`src/rtl/gray_counter.sv`:
```
// -----------------------------------------------------------------------------
// gray_counter
//
// Up/down counter with registered binary and Gray-code outputs. The Gray value
// is encoded from the next-state count and captured on the same edge as the
// binary count. This keeps gray_out glitch-free, and gray_out changes in exactly
// one bit per count step. Suitable for clock-domain-crossing pointers.
//
// Parameters
//   WIDTH     : counter width in bits, 2..32
//   WRAP      : 1 = wrap modulo 2^WIDTH at the terminal value, 0 = saturate
//   RESET_VAL : binary value loaded by reset (must be < 2^WIDTH)
//
// Ports
//   clk      in   rising-edge clock
//   rst      in   asynchronous, active-high reset
//   en       in   count enable, one step per enabled cycle
//   up_dn    in   1 = count up, 0 = count down (only looked at when counting)
//   load     in   synchronous load strobe; has priority over en
//   load_val in   value applied on load
//   bin_out  out  registered binary count
//   gray_out out  registered Gray code of bin_out
//   tc       out  registered terminal-count flag
// -----------------------------------------------------------------------------
module gray_counter #(
  parameter int          WIDTH     = 4,
  parameter bit          WRAP      = 1'b1,
  parameter int unsigned RESET_VAL = 0
) (
  input  logic             clk,
  input  logic             rst,
  input  logic             en,
  input  logic             up_dn,
  input  logic             load,
  input  logic [WIDTH-1:0] load_val,
  output logic [WIDTH-1:0] bin_out,
  output logic [WIDTH-1:0] gray_out,
  output logic             tc
);

  localparam logic [WIDTH-1:0] RST_BIN  = RESET_VAL[WIDTH-1:0];
  localparam logic [WIDTH-1:0] CNT_MAX  = '1;
  localparam logic [WIDTH-1:0] CNT_ZERO = '0;
  localparam logic [WIDTH-1:0] CNT_ONE  = {{(WIDTH-1){1'b0}}, 1'b1};

  // Gray bit i is the XOR of binary bits i and i+1. The MSB passes through.
  function automatic logic [WIDTH-1:0] to_gray(input logic [WIDTH-1:0] b);
    logic [WIDTH-1:0] g;
    g[WIDTH-1] = b[WIDTH-1];
    for (int i = 0; i < WIDTH-1; i++) begin
      g[i] = b[i] ^ b[i+1];
    end
    return g;
  endfunction

  localparam logic [WIDTH-1:0] RST_GRAY = to_gray(RST_BIN);

  logic [WIDTH-1:0] cnt;
  logic [WIDTH-1:0] cnt_nxt;
  logic [WIDTH-1:0] gray_q;
  logic             tc_q;
  logic             tc_nxt;
  logic             at_term;

  // The terminal value depends on the direction: MAX when counting up,
  // 0 when counting down.
  assign at_term = up_dn ? (cnt == CNT_MAX) : (cnt == CNT_ZERO);

  always_comb begin
    // NOTE: every output of this block gets a default first, so no path leaves
    // a value unassigned and no latch is inferred.
    cnt_nxt = cnt;
    tc_nxt  = 1'b0;
    if (load) begin
      cnt_nxt = load_val;
    end else if (en) begin
      if (at_term) begin
        tc_nxt = 1'b1;
        if (WRAP) begin
          cnt_nxt = up_dn ? CNT_ZERO : CNT_MAX;
        end
      end else begin
        cnt_nxt = up_dn ? (cnt + CNT_ONE) : (cnt - CNT_ONE);
      end
    end
  end

  // Gray is encoded from cnt_nxt and registered on the same edge. Decoding it
  // from bin_out would add a combinational stage that could glitch.
  always_ff @(posedge clk or posedge rst) begin
    // NOTE: state registers use non-blocking assignments so that every flop
    // samples pre-edge values, whatever order the simulator runs the blocks in.
    if (rst) begin
      cnt    <= RST_BIN;
      gray_q <= RST_GRAY;
      tc_q   <= 1'b0;
    end else begin
      cnt    <= cnt_nxt;
      gray_q <= to_gray(cnt_nxt);
      tc_q   <= tc_nxt;
    end
  end

  assign bin_out  = cnt;
  assign gray_out = gray_q;
  assign tc       = tc_q;

endmodule

```
`config.mk`:
```
export PLATFORM = ihp-sg13g2
export DESIGN_NAME = gray_counter
export DESIGN_NICKNAME = d
export VERILOG_FILES = /design/src/rtl/gray_counter.sv
export SDC_FILE = /design/constraint.sdc
export NUM_CORES = 1
export LEC_CHECK = 0
export ABC_AREA = 1
export BUFFER_PORTS_ARGS = -buffer_cell sg13g2_buf_1
export CAP_MARGIN = 20
export CORE_AREA = 20 20 83 86
export DETAILED_ROUTE_END_ITERATION = 7
export DIE_AREA = 0 0 103 106
export GPL_TIMING_DRIVEN = 0
export PLACE_DENSITY = 0.43
export SETUP_SLACK_MARGIN = 0.15
export SLEW_MARGIN = 20
export SYNTH_ARGS = -nofsm -noshare
export SYNTH_HDL_FRONTEND = slang
export SYNTH_SLANG_ARGS = --single-unit
```
`constraint.sdc`:
```
create_clock -name clk -period 0.95 [get_ports clk]
set_clock_uncertainty 0.1 [all_clocks]
set_input_delay 0.0475 -clock clk [delete_from_list [all_inputs] [get_ports clk]]
set_output_delay 0.0475 -clock clk [all_outputs]
set_load 0.005 [all_outputs]
```
Word level (Yosys, flattened, before mapping)
Cells that the tools add are included.
{"block": "classes", "addsub": 2, "muxes": 9, "bitwise_logic": 3, "n_eq_ne": 1, "n_reduce_logical": 1}
{"op": "$mux W4", "count": 5}
{"op": "$add A4 B1 Y4 const B", "count": 1}
{"op": "$eq A4 B4 Y1 const B", "count": 1}
{"op": "$logic_not A4 Y1", "count": 1}
{"op": "$mux W1", "count": 4}
{"op": "$sub A4 B1 Y4 const B", "count": 1}
{"op": "$xor A1 B1 Y1", "count": 3}
{"block": "word_totals", "register_bits": 9, "elab_cells": 19, "out_inout_bits": 9, "inputBits": 9}

Logic depth before layout (Yosys ltp)
Gate-level depths: netlist of run 1.
{"block": "depth", "depth_word": 6, "ltp_mapped": 11, "mapped_depth_nobuf": 11}

Worst setup path before layout of run 1
No wires, ideal clock.
{"block": "synth_path", "path_kind": "reg-to-reg", "from": "reg cnt[0], in the netlist bin_out[0]", "to": "reg gray_q[2], in the netlist gray_out[2]", "setup_ns": 0.116, "arrival_ns": 0.722, "setup_slack_ns": 0.011, "path_stages_with_launch": 9, "cell_sequence": "dfrbpq_1 > nand3_1 > nand2_1 > nand3_1 > nand2_1 > nand2_2 > nand2_2 > nand2_1 > nand2_1"}
{"block": "synth_between", "elab_chain_len": 6, "elab_cells_between_ends": 10, "classes_between": "2 x add/sub; 1 x eq/ne; 5 x mux; 1 x bitwise; 1 x reduce/logical"}
{"item": "from (decl)", "line_no": "58", "source": "logic [WIDTH-1:0] cnt;"}
{"item": "from (signal assigned)", "line_no": "98", "source": "cnt <= cnt_nxt;"}
{"item": "$sub A4 B1 Y4 (tied with other cells)", "line_no": "83", "source": "cnt_nxt = up_dn ? (cnt + CNT_ONE) : (cnt - CNT_ONE);"}
{"item": "$mux W4 / $mux W1 (equally long branches)", "line_no": "83, 67"}
{"item": "$mux W4 *", "line_no": "77", "source": "if (at_term) begin"}
{"item": "$mux W4 *", "line_no": "76", "source": "end else if (en) begin"}
{"item": "$mux W4 *", "line_no": "74", "source": "if (load) begin"}
{"item": "net cnt_nxt[3]", "line_no": "59", "source": "logic [WIDTH-1:0] cnt_nxt;"}
{"item": "$xor A1 B1 Y1 *", "line_no": "51", "source": "g[i] = b[i] ^ b[i+1];"}
{"item": "to (signal assigned)", "line_no": "99", "source": "gray_q <= to_gray(cnt_nxt);"}
{"item": "to (decl)", "line_no": "60", "source": "logic [WIDTH-1:0] gray_q;"}
Mark *: on every way through the listed nets, which the timed path passes. The rest lies on a longest branch.

Worst setup path after layout of run 1
{"block": "layout_path", "from": "reg cnt[2], in the netlist bin_out[2]", "to": "reg gray_q[2], in the netlist gray_out[2]"}
Same word-level chain as after synthesis.

==> impl_metrics.tcl, run 1 <==
set metrics [dict create \
    die_x_um 103 \
    max-slew-margin-rel_pct 92.1 \
    tritoncts "built" \
    tightest_slew_ps 198 \
    seqCellArea_um2 397 \
    grt_pass1_wl_um 3330 \
    start_util_pct 24.9 \
    hold_viol 0 \
    critPathMaxFanout 5 \
    final_nets 109 \
    grt_overflow_total 0 \
    placed_area_um2 1070 \
    wire_per_inst_um 19.7 \
    place_congestion 0.478 \
    synth.avg_cell_area_um2 13.6 \
    synth_cell_types 17 \
    detail_route.drc_violations 0 \
    taps 0 \
    netlist_area_um2 940 \
    fp.dieH_um 106 \
    syn-num-nets 78 \
    netlist_instances 69 \
    power.total_w 0.000859 \
    rsz0062_at_grt "yes" \
    power_density_nw_per_um2 730 \
    grt_max_degree 9 \
    setup_tns_ps -54.5 \
    grt_use_total_pct 2.87 \
    path_class "flop to flop" \
    intPower_w 0.000669 \
    first_global_vias 546 \
    power_frac_comb_pct 22.0 \
    pwr-share-clk_pct 16.5 \
    failed_checks "negative setup slack" \
    mostFrequentLayoutCells "buf_1, nand2_1, nand2_2" \
    route.metal4.wl_um 0 \
    ant_nets 0 \
    vias_per_cell 4.93 \
    clk_pin_slew_ps 50 \
    yosys_warnings 1 \
    end_kind "flop" \
    drv_slew 0 \
    status "finished, violations left" \
    fin_hold_ws_ps 8.60 \
    multiInputGateArea_um2 497 \
    cp.required_ps 880 \
    swShare_pct 22.2 \
    highest_layer "Metal3" \
    core_um2 3770 \
    rows 16 \
    worst_skew_pair.late_latency_ps 150 \
    ys_seq_area_share_pct 41.7 \
    wl_metal2_um 1270 \
    fin_area_um2 1180 \
    root_buffer "buf_2" \
    hpwlAfterDp_um 1530 \
    power_leakage_nw 161 \
    syn_to_final_growth_pct 25.3 \
    setup_ws_ps -24.2 \
    routed_wl_um 1950 \
    pin_count 18 \
    antenna_cells 0 \
    fill_cells 285 \
    drv_fanout 0 \
    clockBufferDepth 2 \
    fmax_mhz 1030 \
    arrival_ps 910 \
    min_path_type "input pin to flop" \
    dr_total_vias 488 \
    finalCriticalPeriod_ps 974 \
    htreeDepth 1 \
    drive_above_1_share_pct 24.2 \
    drtPass1Iterations 3 \
    numCtsBuffers 3 \
    ir_drop_v 0.00280 \
    cap_violations 0 \
    dieArea_um2 10900 \
    antenna_found_initial 0 \
    drt-initial-drc-count 41 \
    pwr-share-seq_pct 61.4 \
    synth-seq-cells 8 \
    io_buffers 17 \
    p_switching_w 0.000190 \
    setup_viol 3 \
    cts.hold.buffers_added 0 \
    layout_commonest_cell "buf_1" \
    start_kind "flop" \
    clkSinkCount 8 \
    fin_crit_sh_pct 103 \
    wl_metal3_um 674 \
]
-- critical path, cell delays in order, from the launching register on --
cell and delay [ps]:
dfrbpq_2 220, nand3_1 110, nand2_1 70, nand3_1 120, nand2_1 60, nand2_2 50, nand2_2 30, nand2_1 50
nand2_1 30
-- synth_stat cells, drive strengths merged --
cell    instances  share of area, %
a21oi           7               7.9
buf             1              0.77
dfrbpq          8                42
inv             8               5.4
nand2          20                19
nand2b          4               3.9
nand3           6               5.8
nor2            7               5.8
nor2b           2               2.7
nor3            3               2.9
xnor2           1               1.5
xor2            2               3.1
-- what timing repair did --
| action | in CTS | in global routing |
|---|---|---|
| pin swaps | 6 | 5 |
| setup endpoints to repair | 7 | 9 |
| setup buffers | 9 | 0 |
| endpoints found under the hold margin | 0 | 0 |
| gates resized for setup | 0 | 3 |
-- path summary, 6_finish.rpt --
kind                             startpoint           to  slack, ps  cells after the start
worst min-delay path            load_val[0]   bin_out[0]          9                      3
min in group asynchronous               rst   bin_out[0]        150                      2
worst max register to register   bin_out[2]  gray_out[2]        -20                      8
worst max-delay path             bin_out[2]  gray_out[2]        -20                      8
worst min register to register   bin_out[2]           tc        320                      3
max in group asynchronous               rst  gray_out[1]        570                      2
-- sequential cells by signal (all words and copies together) (netlist names) --
signal	count
gray_out	3
tc	1
bin_out	4
-- kinds of logic (layout without fill, tap and decap cells) --
logic type / count (synthesis) / count (layout) / synth area share, %
xor gates and xnor gates: 3 / 3 / 4.63
and+or+nand+nor: 42 / 42 / 39.6
AOI/OAI and AO/OA: 7 / 7 / 7.92
buffers and inverters: 9 / 39 / 6.18
DFF: 8 / 8 / 41.7
-- cell type report --
| type | count | area share, % |
|---|---|---|
| clock buffers | 4 | 2.93 |
| flip-flops and latches | 8 | 33.7 |
| multi-input cells | 52 | 42.2 |
| repair buffers | 26 | 16.2 |
| inverters | 8 | 4.31 |
| plain buffers | 1 | 0.616 |
-- per-stage QoR --
| step | worst slack [ps] | std cells | util (%) |
|---|---|---|---|
| after global routing | -121 | 99 | 31.2 |
| after floorplan | 73.0 | 69 | - |
| after detailed placement | -69.2 | 86 | 28.3 |
| after global placement | -61.4 | 86 | 28.3 |
| final | -24.2 | 99 | 31.2 |
| after CTS | -47.9 | 99 | 31.0 |
-- metal layers --
layer / up-vias / track usage [%]
Metal1: 285 / -
Metal2: 203 / 8.55
Metal3: 0 / 3.69
Metal4: 0 / 0
Metal5: - / 0
-- power by group through the flow --
| stage | Sequential, W | Clock [W] | Combinational, W |
|---|---|---|---|
| 3_3_place_gp | 0.000538 | 0 | 0.000167 |
| 6_report | 0.000528 | 0.000142 | 0.000189 |
| 4_1_cts | 0.000528 | 0.000149 | 0.000191 |
| 3_5_place_dp | 0.000539 | 0 | 0.000167 |
| 2_1_floorplan | 0.000533 | 0 | 0.000107 |
| 5_1_grt | 0.000531 | 0.000164 | 0.000219 |
No activity file was read; power rests on OpenSTA's default activity.
==> run 2, diff against run 1 <==
--- a/config.mk
+++ b/config.mk
@@ -13,7 +13,7 @@
 export DIE_AREA = 0 0 103 106
 export GPL_TIMING_DRIVEN = 0
 export PLACE_DENSITY = 0.43
-export SETUP_SLACK_MARGIN = 0.15
+export SETUP_SLACK_MARGIN = 0.2
 export SLEW_MARGIN = 20
 export SYNTH_ARGS = -nofsm -noshare
 export SYNTH_HDL_FRONTEND = slang
==> impl_metrics.tcl, run 2 (synthesized netlist as in run 1, its figures left out) <==
set metrics [dict create \
    hold_viol 0 \
    grt_pass1_wl_um 3310 \
    fin_crit_sh_pct 103 \
    taps 0 \
    drtPass1Iterations 3 \
    antenna_cells 0 \
    worst_skew_pair.late_latency_ps 150 \
    min_from "load_val[0]" \
    min_path_type "input pin to flop" \
    detail_route.drc_violations 0 \
    max-slew-margin-rel_pct 92.1 \
    drv_fanout 0 \
    fp.dieH_um 106 \
    path_class "flop to flop" \
    drive_above_1_share_pct 29.0 \
    dp_slack_ps -69.2 \
    drt-initial-drc-count 41 \
    r2r-end "gray_out[2]" \
    fin_util_pct 31.7 \
    clockBufferDepth 2 \
    dr_total_vias 494 \
    finalCriticalPeriod_ps 978 \
    layout_commonest_cell "buf_1" \
    core_um2 3770 \
    cts.hold.buffers_added 0 \
    failed_checks "negative setup slack" \
    syn_to_final_growth_pct 27.4 \
    wire_per_inst_um 19.9 \
    cp.required_ps 880 \
    rows 16 \
    holdPathStages 3 \
    routed_wl_um 1990 \
    dieArea_um2 10900 \
    grt_max_degree 9 \
    htreeDepth 1 \
    reg2reg_slack_ps -30 \
    cap_violations 0 \
    root_buffer "buf_2" \
    crit_start "bin_out[2]" \
    setup_viol 3 \
    final_nets 110 \
    vias_per_cell 4.94 \
    hold_path_end "bin_out[0]" \
    grt_use_total_pct 2.85 \
    place_congestion 0.478 \
    grt_overflow_total 0 \
    mostFrequentLayoutCells "buf_1, nand2_1, nand2_2" \
    hpwlAfterDp_um 1530 \
    io_buffers 17 \
    ant_nets 0 \
    numCtsBuffers 3 \
    ir_drop_v 0.00375 \
    rsz0062_at_grt "yes" \
    start_kind "flop" \
    largest_reg_flops 4 \
    clk_pin_slew_ps 50 \
    status "finished, violations left" \
    pin_count 18 \
    antenna_found_initial 0 \
    reg2reg_depth 8 \
    start_util_pct 24.9 \
    critPathMaxFanout 5 \
    setup_ws_ps -27.6 \
    power_density_nw_per_um2 725 \
    r2r_start "bin_out[2]" \
    power_leakage_nw 160 \
    drv_slew 0 \
    tritoncts "built" \
    first_global_vias 541 \
    fmax_mhz 1020 \
    clkSinkCount 8 \
    tightest_slew_ps 198 \
    arrival_ps 910 \
    die_x_um 103 \
    end_kind "flop" \
]
[run 2: changes by cell type in the layout (fill, tap and decap cells not counted), sizes merged]
cell and delta:
buf +1
[run 2: worst max-delay path, cell delays in order, from the launching register on]
cell	delay [ps]
dfrbpq_2	230
nand3_1	110
nand2_1	70
nand3_1	120
nand2_1	60
nand2_2	50
nand2_2	40
nand2_1	50
nand2_1	30
[run 2: through the flow]
stage	std cells	power, W	setup TNS (ps)	area, um^2	hold slack [ps]
after floorplan	69	0.000640	0	945	5.64
after global placement	86	0.000704	-135	1070	154
after detailed placement	86	0.000707	-163	1070	151
after CTS	99	0.000869	-111	1170	8.15
after global routing	100	0.000922	-479	1200	20.5
final	100	0.000868	-64.1	1200	13.4
[run 2: layout make-up]
class                      instances  area (um^2)
clock buffer                       4         34.5
inverter                           8         50.8
fill                             286         2580
buffer                             1         7.26
multi-input combinational         52          503
timing repair buffer              27          205
sequential                         8          397
[run 2: per-layer routing]
layer / vias to the layer above / track usage (%) / wire length (um) / share of wire, %
Metal3: 0 / 3.62 / 684 / 34
Metal1: 285 / - / - / -
Metal4: 0 / 0 / 0 / 0
Metal5: - / 0 / 0 / 0
Metal2: 209 / 8.55 / 1310 / 66
[run 2: what timing repair did]
| action | 4_1_cts | 5_1_grt |
|---|---|---|
| pin swaps | 6 | 5 |
| endpoints found under the setup margin | 7 | 11 |
| resized for setup | 1 | 7 |
| gates cloned | 0 | 0 |
| setup buffers | 9 | 1 |
[run 2: worst max path at each step]
stage                             end  slack (ps)  cells after the start
final                     gray_out[2]         -30                      8
after global routing      gray_out[1]        -120                      8
after CTS                 gray_out[1]         -50                      8
after detailed placement  gray_out[2]         -70                     11
after global placement    gray_out[2]         -60                     11
after floorplan           gray_out[2]          70                     10
[run 2: where the power goes]
part / internal (W) / total [W] / switching [W]
clock: 0.0000740 / 0.000142 / 0.0000677
combinational: 0.0000941 / 0.000198 / 0.000104
sequential: 0.000507 / 0.000528 / 0.0000212
==> run 3, diff against run 2 <==
--- a/config.mk
+++ b/config.mk
@@ -5,14 +5,12 @@
 export SDC_FILE = /design/constraint.sdc
 export NUM_CORES = 1
 export LEC_CHECK = 0
-export ABC_AREA = 1
 export BUFFER_PORTS_ARGS = -buffer_cell sg13g2_buf_1
 export CAP_MARGIN = 20
 export CORE_AREA = 20 20 83 86
 export DETAILED_ROUTE_END_ITERATION = 7
 export DIE_AREA = 0 0 103 106
-export GPL_TIMING_DRIVEN = 0
-export PLACE_DENSITY = 0.43
+export PLACE_DENSITY = 0.38
 export SETUP_SLACK_MARGIN = 0.2
 export SLEW_MARGIN = 20
 export SYNTH_ARGS = -nofsm -noshare
==> impl_metrics.tcl, run 3 <==
set metrics [dict create \
    ant_nets 0 \
    arrival_ps 1000 \
    worst_skew_pair.late_latency_ps 150 \
    synth_top_area_cell "dfrbpq_1" \
    rsz0062_at_grt "yes" \
    tightest_slew_ps 234 \
    dieArea_um2 10900 \
    synth.avg_cell_area_um2 19.9 \
    detail_route.drc_violations 0 \
    clkSinkCount 8 \
    place_congestion 0.493 \
    netlist_top_cells_count "dfrbpq_1, xor2_1, nand2_1, o21ai_1, xnor2_1" \
    vias_per_cell 5.44 \
    multiInputGateArea_um2 336 \
    clockBufferDepth 2 \
    pin_count 18 \
    htreeDepth 1 \
    io_buffers 17 \
    setup_viol 5 \
    numCtsBuffers 3 \
    routed_wl_um 1640 \
    max-slew-margin-rel_pct 90.7 \
    drv_fanout 0 \
    holdPathStages 2 \
    root_buffer "buf_2" \
    core_um2 3770 \
    critPathMaxFanout 6 \
    synth_flop_cell "dfrbpq_1" \
    hold_path_end "bin_out[3]" \
    ir_drop_v 0.00615 \
    hpwlAfterDp_um 1340 \
    placed_area_um2 911 \
    start_util_pct 20.0 \
    netlist_instances 38 \
    antenna_found_initial 0 \
    min_path_type "input pin to flop" \
    drv_slew 0 \
    synth-seq-cells 8 \
    cap_violations 0 \
    fmax_mhz 935 \
    synth_cell_types 15 \
    dp.cells 60 \
    largest_reg_flops 4 \
    slowest_stage "dfrbpq_2" \
    fp.dieH_um 106 \
    cp.required_ps 880 \
    power.total_w 0.000870 \
    r2r-end "gray_out[2]" \
    fin_area_um2 942 \
    failed_checks "negative setup slack" \
    reg2reg_slack_ps -120 \
    r2r_start "bin_out[0]" \
    cts.hold.buffers_added 0 \
    wire_per_inst_um 26.1 \
    yosys_warnings 1 \
    setup_tns_ps -360 \
    fin_cells 63 \
    synth_top_area_share_pct 51.9 \
    die_x_um 103 \
    grt_max_degree 9 \
    dr_total_vias 343 \
    seqCellArea_um2 397 \
    clk_pin_slew_ps 50 \
    synth_area_leaders "dfrbpq_1, xor2_1, xnor2_1, mux2_1, o21ai_1" \
    power_leakage_nw 178 \
    reg2reg_depth 5 \
    setup_ws_ps -119 \
    hold_viol 0 \
    power_density_nw_per_um2 924 \
    status "finished, violations left" \
    mostFrequentLayoutCells "buf_1, xor2_1, dfrbpq_1" \
    crit_start "bin_out[0]" \
    end_kind "flop" \
    syn_to_final_growth_pct 24.8 \
    netlist_area_um2 755 \
    cp_cell_sequence "and4_1, o21ai_1, xnor2_1, xor2_1, mux2_1" \
    drive_above_1_share_pct 12.7 \
    drt-initial-drc-count 21 \
    layout_commonest_cell "buf_1" \
    start_kind "flop" \
    tritoncts "built" \
    synth.most_common_cell "dfrbpq_1" \
    fin_crit_sh_pct 113 \
    grt_pass1_wl_um 2630 \
    taps 0 \
    antenna_cells 0 \
    final_nets 74 \
    slowest_delay_ps 220 \
    path_class "flop to flop" \
    fill_cells 274 \
    min_from "load_val[3]" \
    rows 16 \
    grt_overflow_total 0 \
    first_global_vias 380 \
    grt_use_total_pct 2.35 \
    syn-num-nets 47 \
    drtPass1Iterations 2 \
    ys_seq_area_share_pct 51.9 \
    finalCriticalPeriod_ps 1070 \
]
run 3: cell count changes after synthesis, moves of 4 or more:
cell     change
inv_1        -5
o21ai_1      +4
nand2_2      -8
a21oi_1      -4
nor2_1       -6
nand2_1      -8
nand3_1      -6
run 3: power breakdown:
group	total (W)	internal, W	switching, W
clock	0.000133	0.0000624	0.0000706
combinational	0.000174	0.0000937	0.0000804
sequential	0.000563	0.000538	0.0000248
total	0.000870	0.000694	0.000176
run 3: worst max path at each step:
stage	endpoint	slack, ps
2_1_floorplan	gray_out[2]	-50
3_3_place_gp	gray_out[2]	-110
3_5_place_dp	gray_out[2]	-110
4_1_cts	gray_out[2]	-130
5_1_grt	gray_out[2]	-200
6_report	gray_out[2]	-120
run 3: final cells by class:
class	instances	area share (%)
clock buffer	3	2.89
timing repair buffer	24	18.7
multi-input combinational	27	35.6
inverter	1	0.578
sequential	8	42.2
run 3: critical path, delay by kind of cell (launching register included):
family	cells	cell delay, ps
xor+xnor	2	280
flops	1	220
simple gates	1	170
mux	1	100
compound gates	1	80
run 3: what timing repair did:
item	4_1_cts	5_1_grt
gates resized for setup	1	1
pin swaps	7	1
setup endpoints to repair	8	9
gates cloned	0	0
setup buffers	0	0
run 3: cell families after synthesis:
| logic type | synth area share, % |
|---|---|
| AND/OR/NAND/NOR | 13.9 |
| XOR/XNOR | 17.3 |
| flip-flops | 51.9 |
| AO/OA/AOI/OAI | 6.01 |
| multiplexers | 7.21 |
| buffers and inverters | 3.61 |
run 3: layer usage:
layer	up-vias	GRT usage [%]	wire length, um
Metal1	184	-	-
Metal2	159	5.29	814
Metal3	0	4.25	828
Metal4	0	0	0
Metal5	-	0	0
run 3: per-stage QoR:
step | hold WS (ps) | util [%] | setup slack [ps]
3_5_place_dp | 170 | 24.1 | -107
2_1_floorplan | 33.0 | - | -52.3
3_3_place_gp | 165 | 24.1 | -110
6_report | 13.6 | 25.0 | -119
5_1_grt | 11.2 | 25.0 | -204
4_1_cts | 11.9 | 24.9 | -129
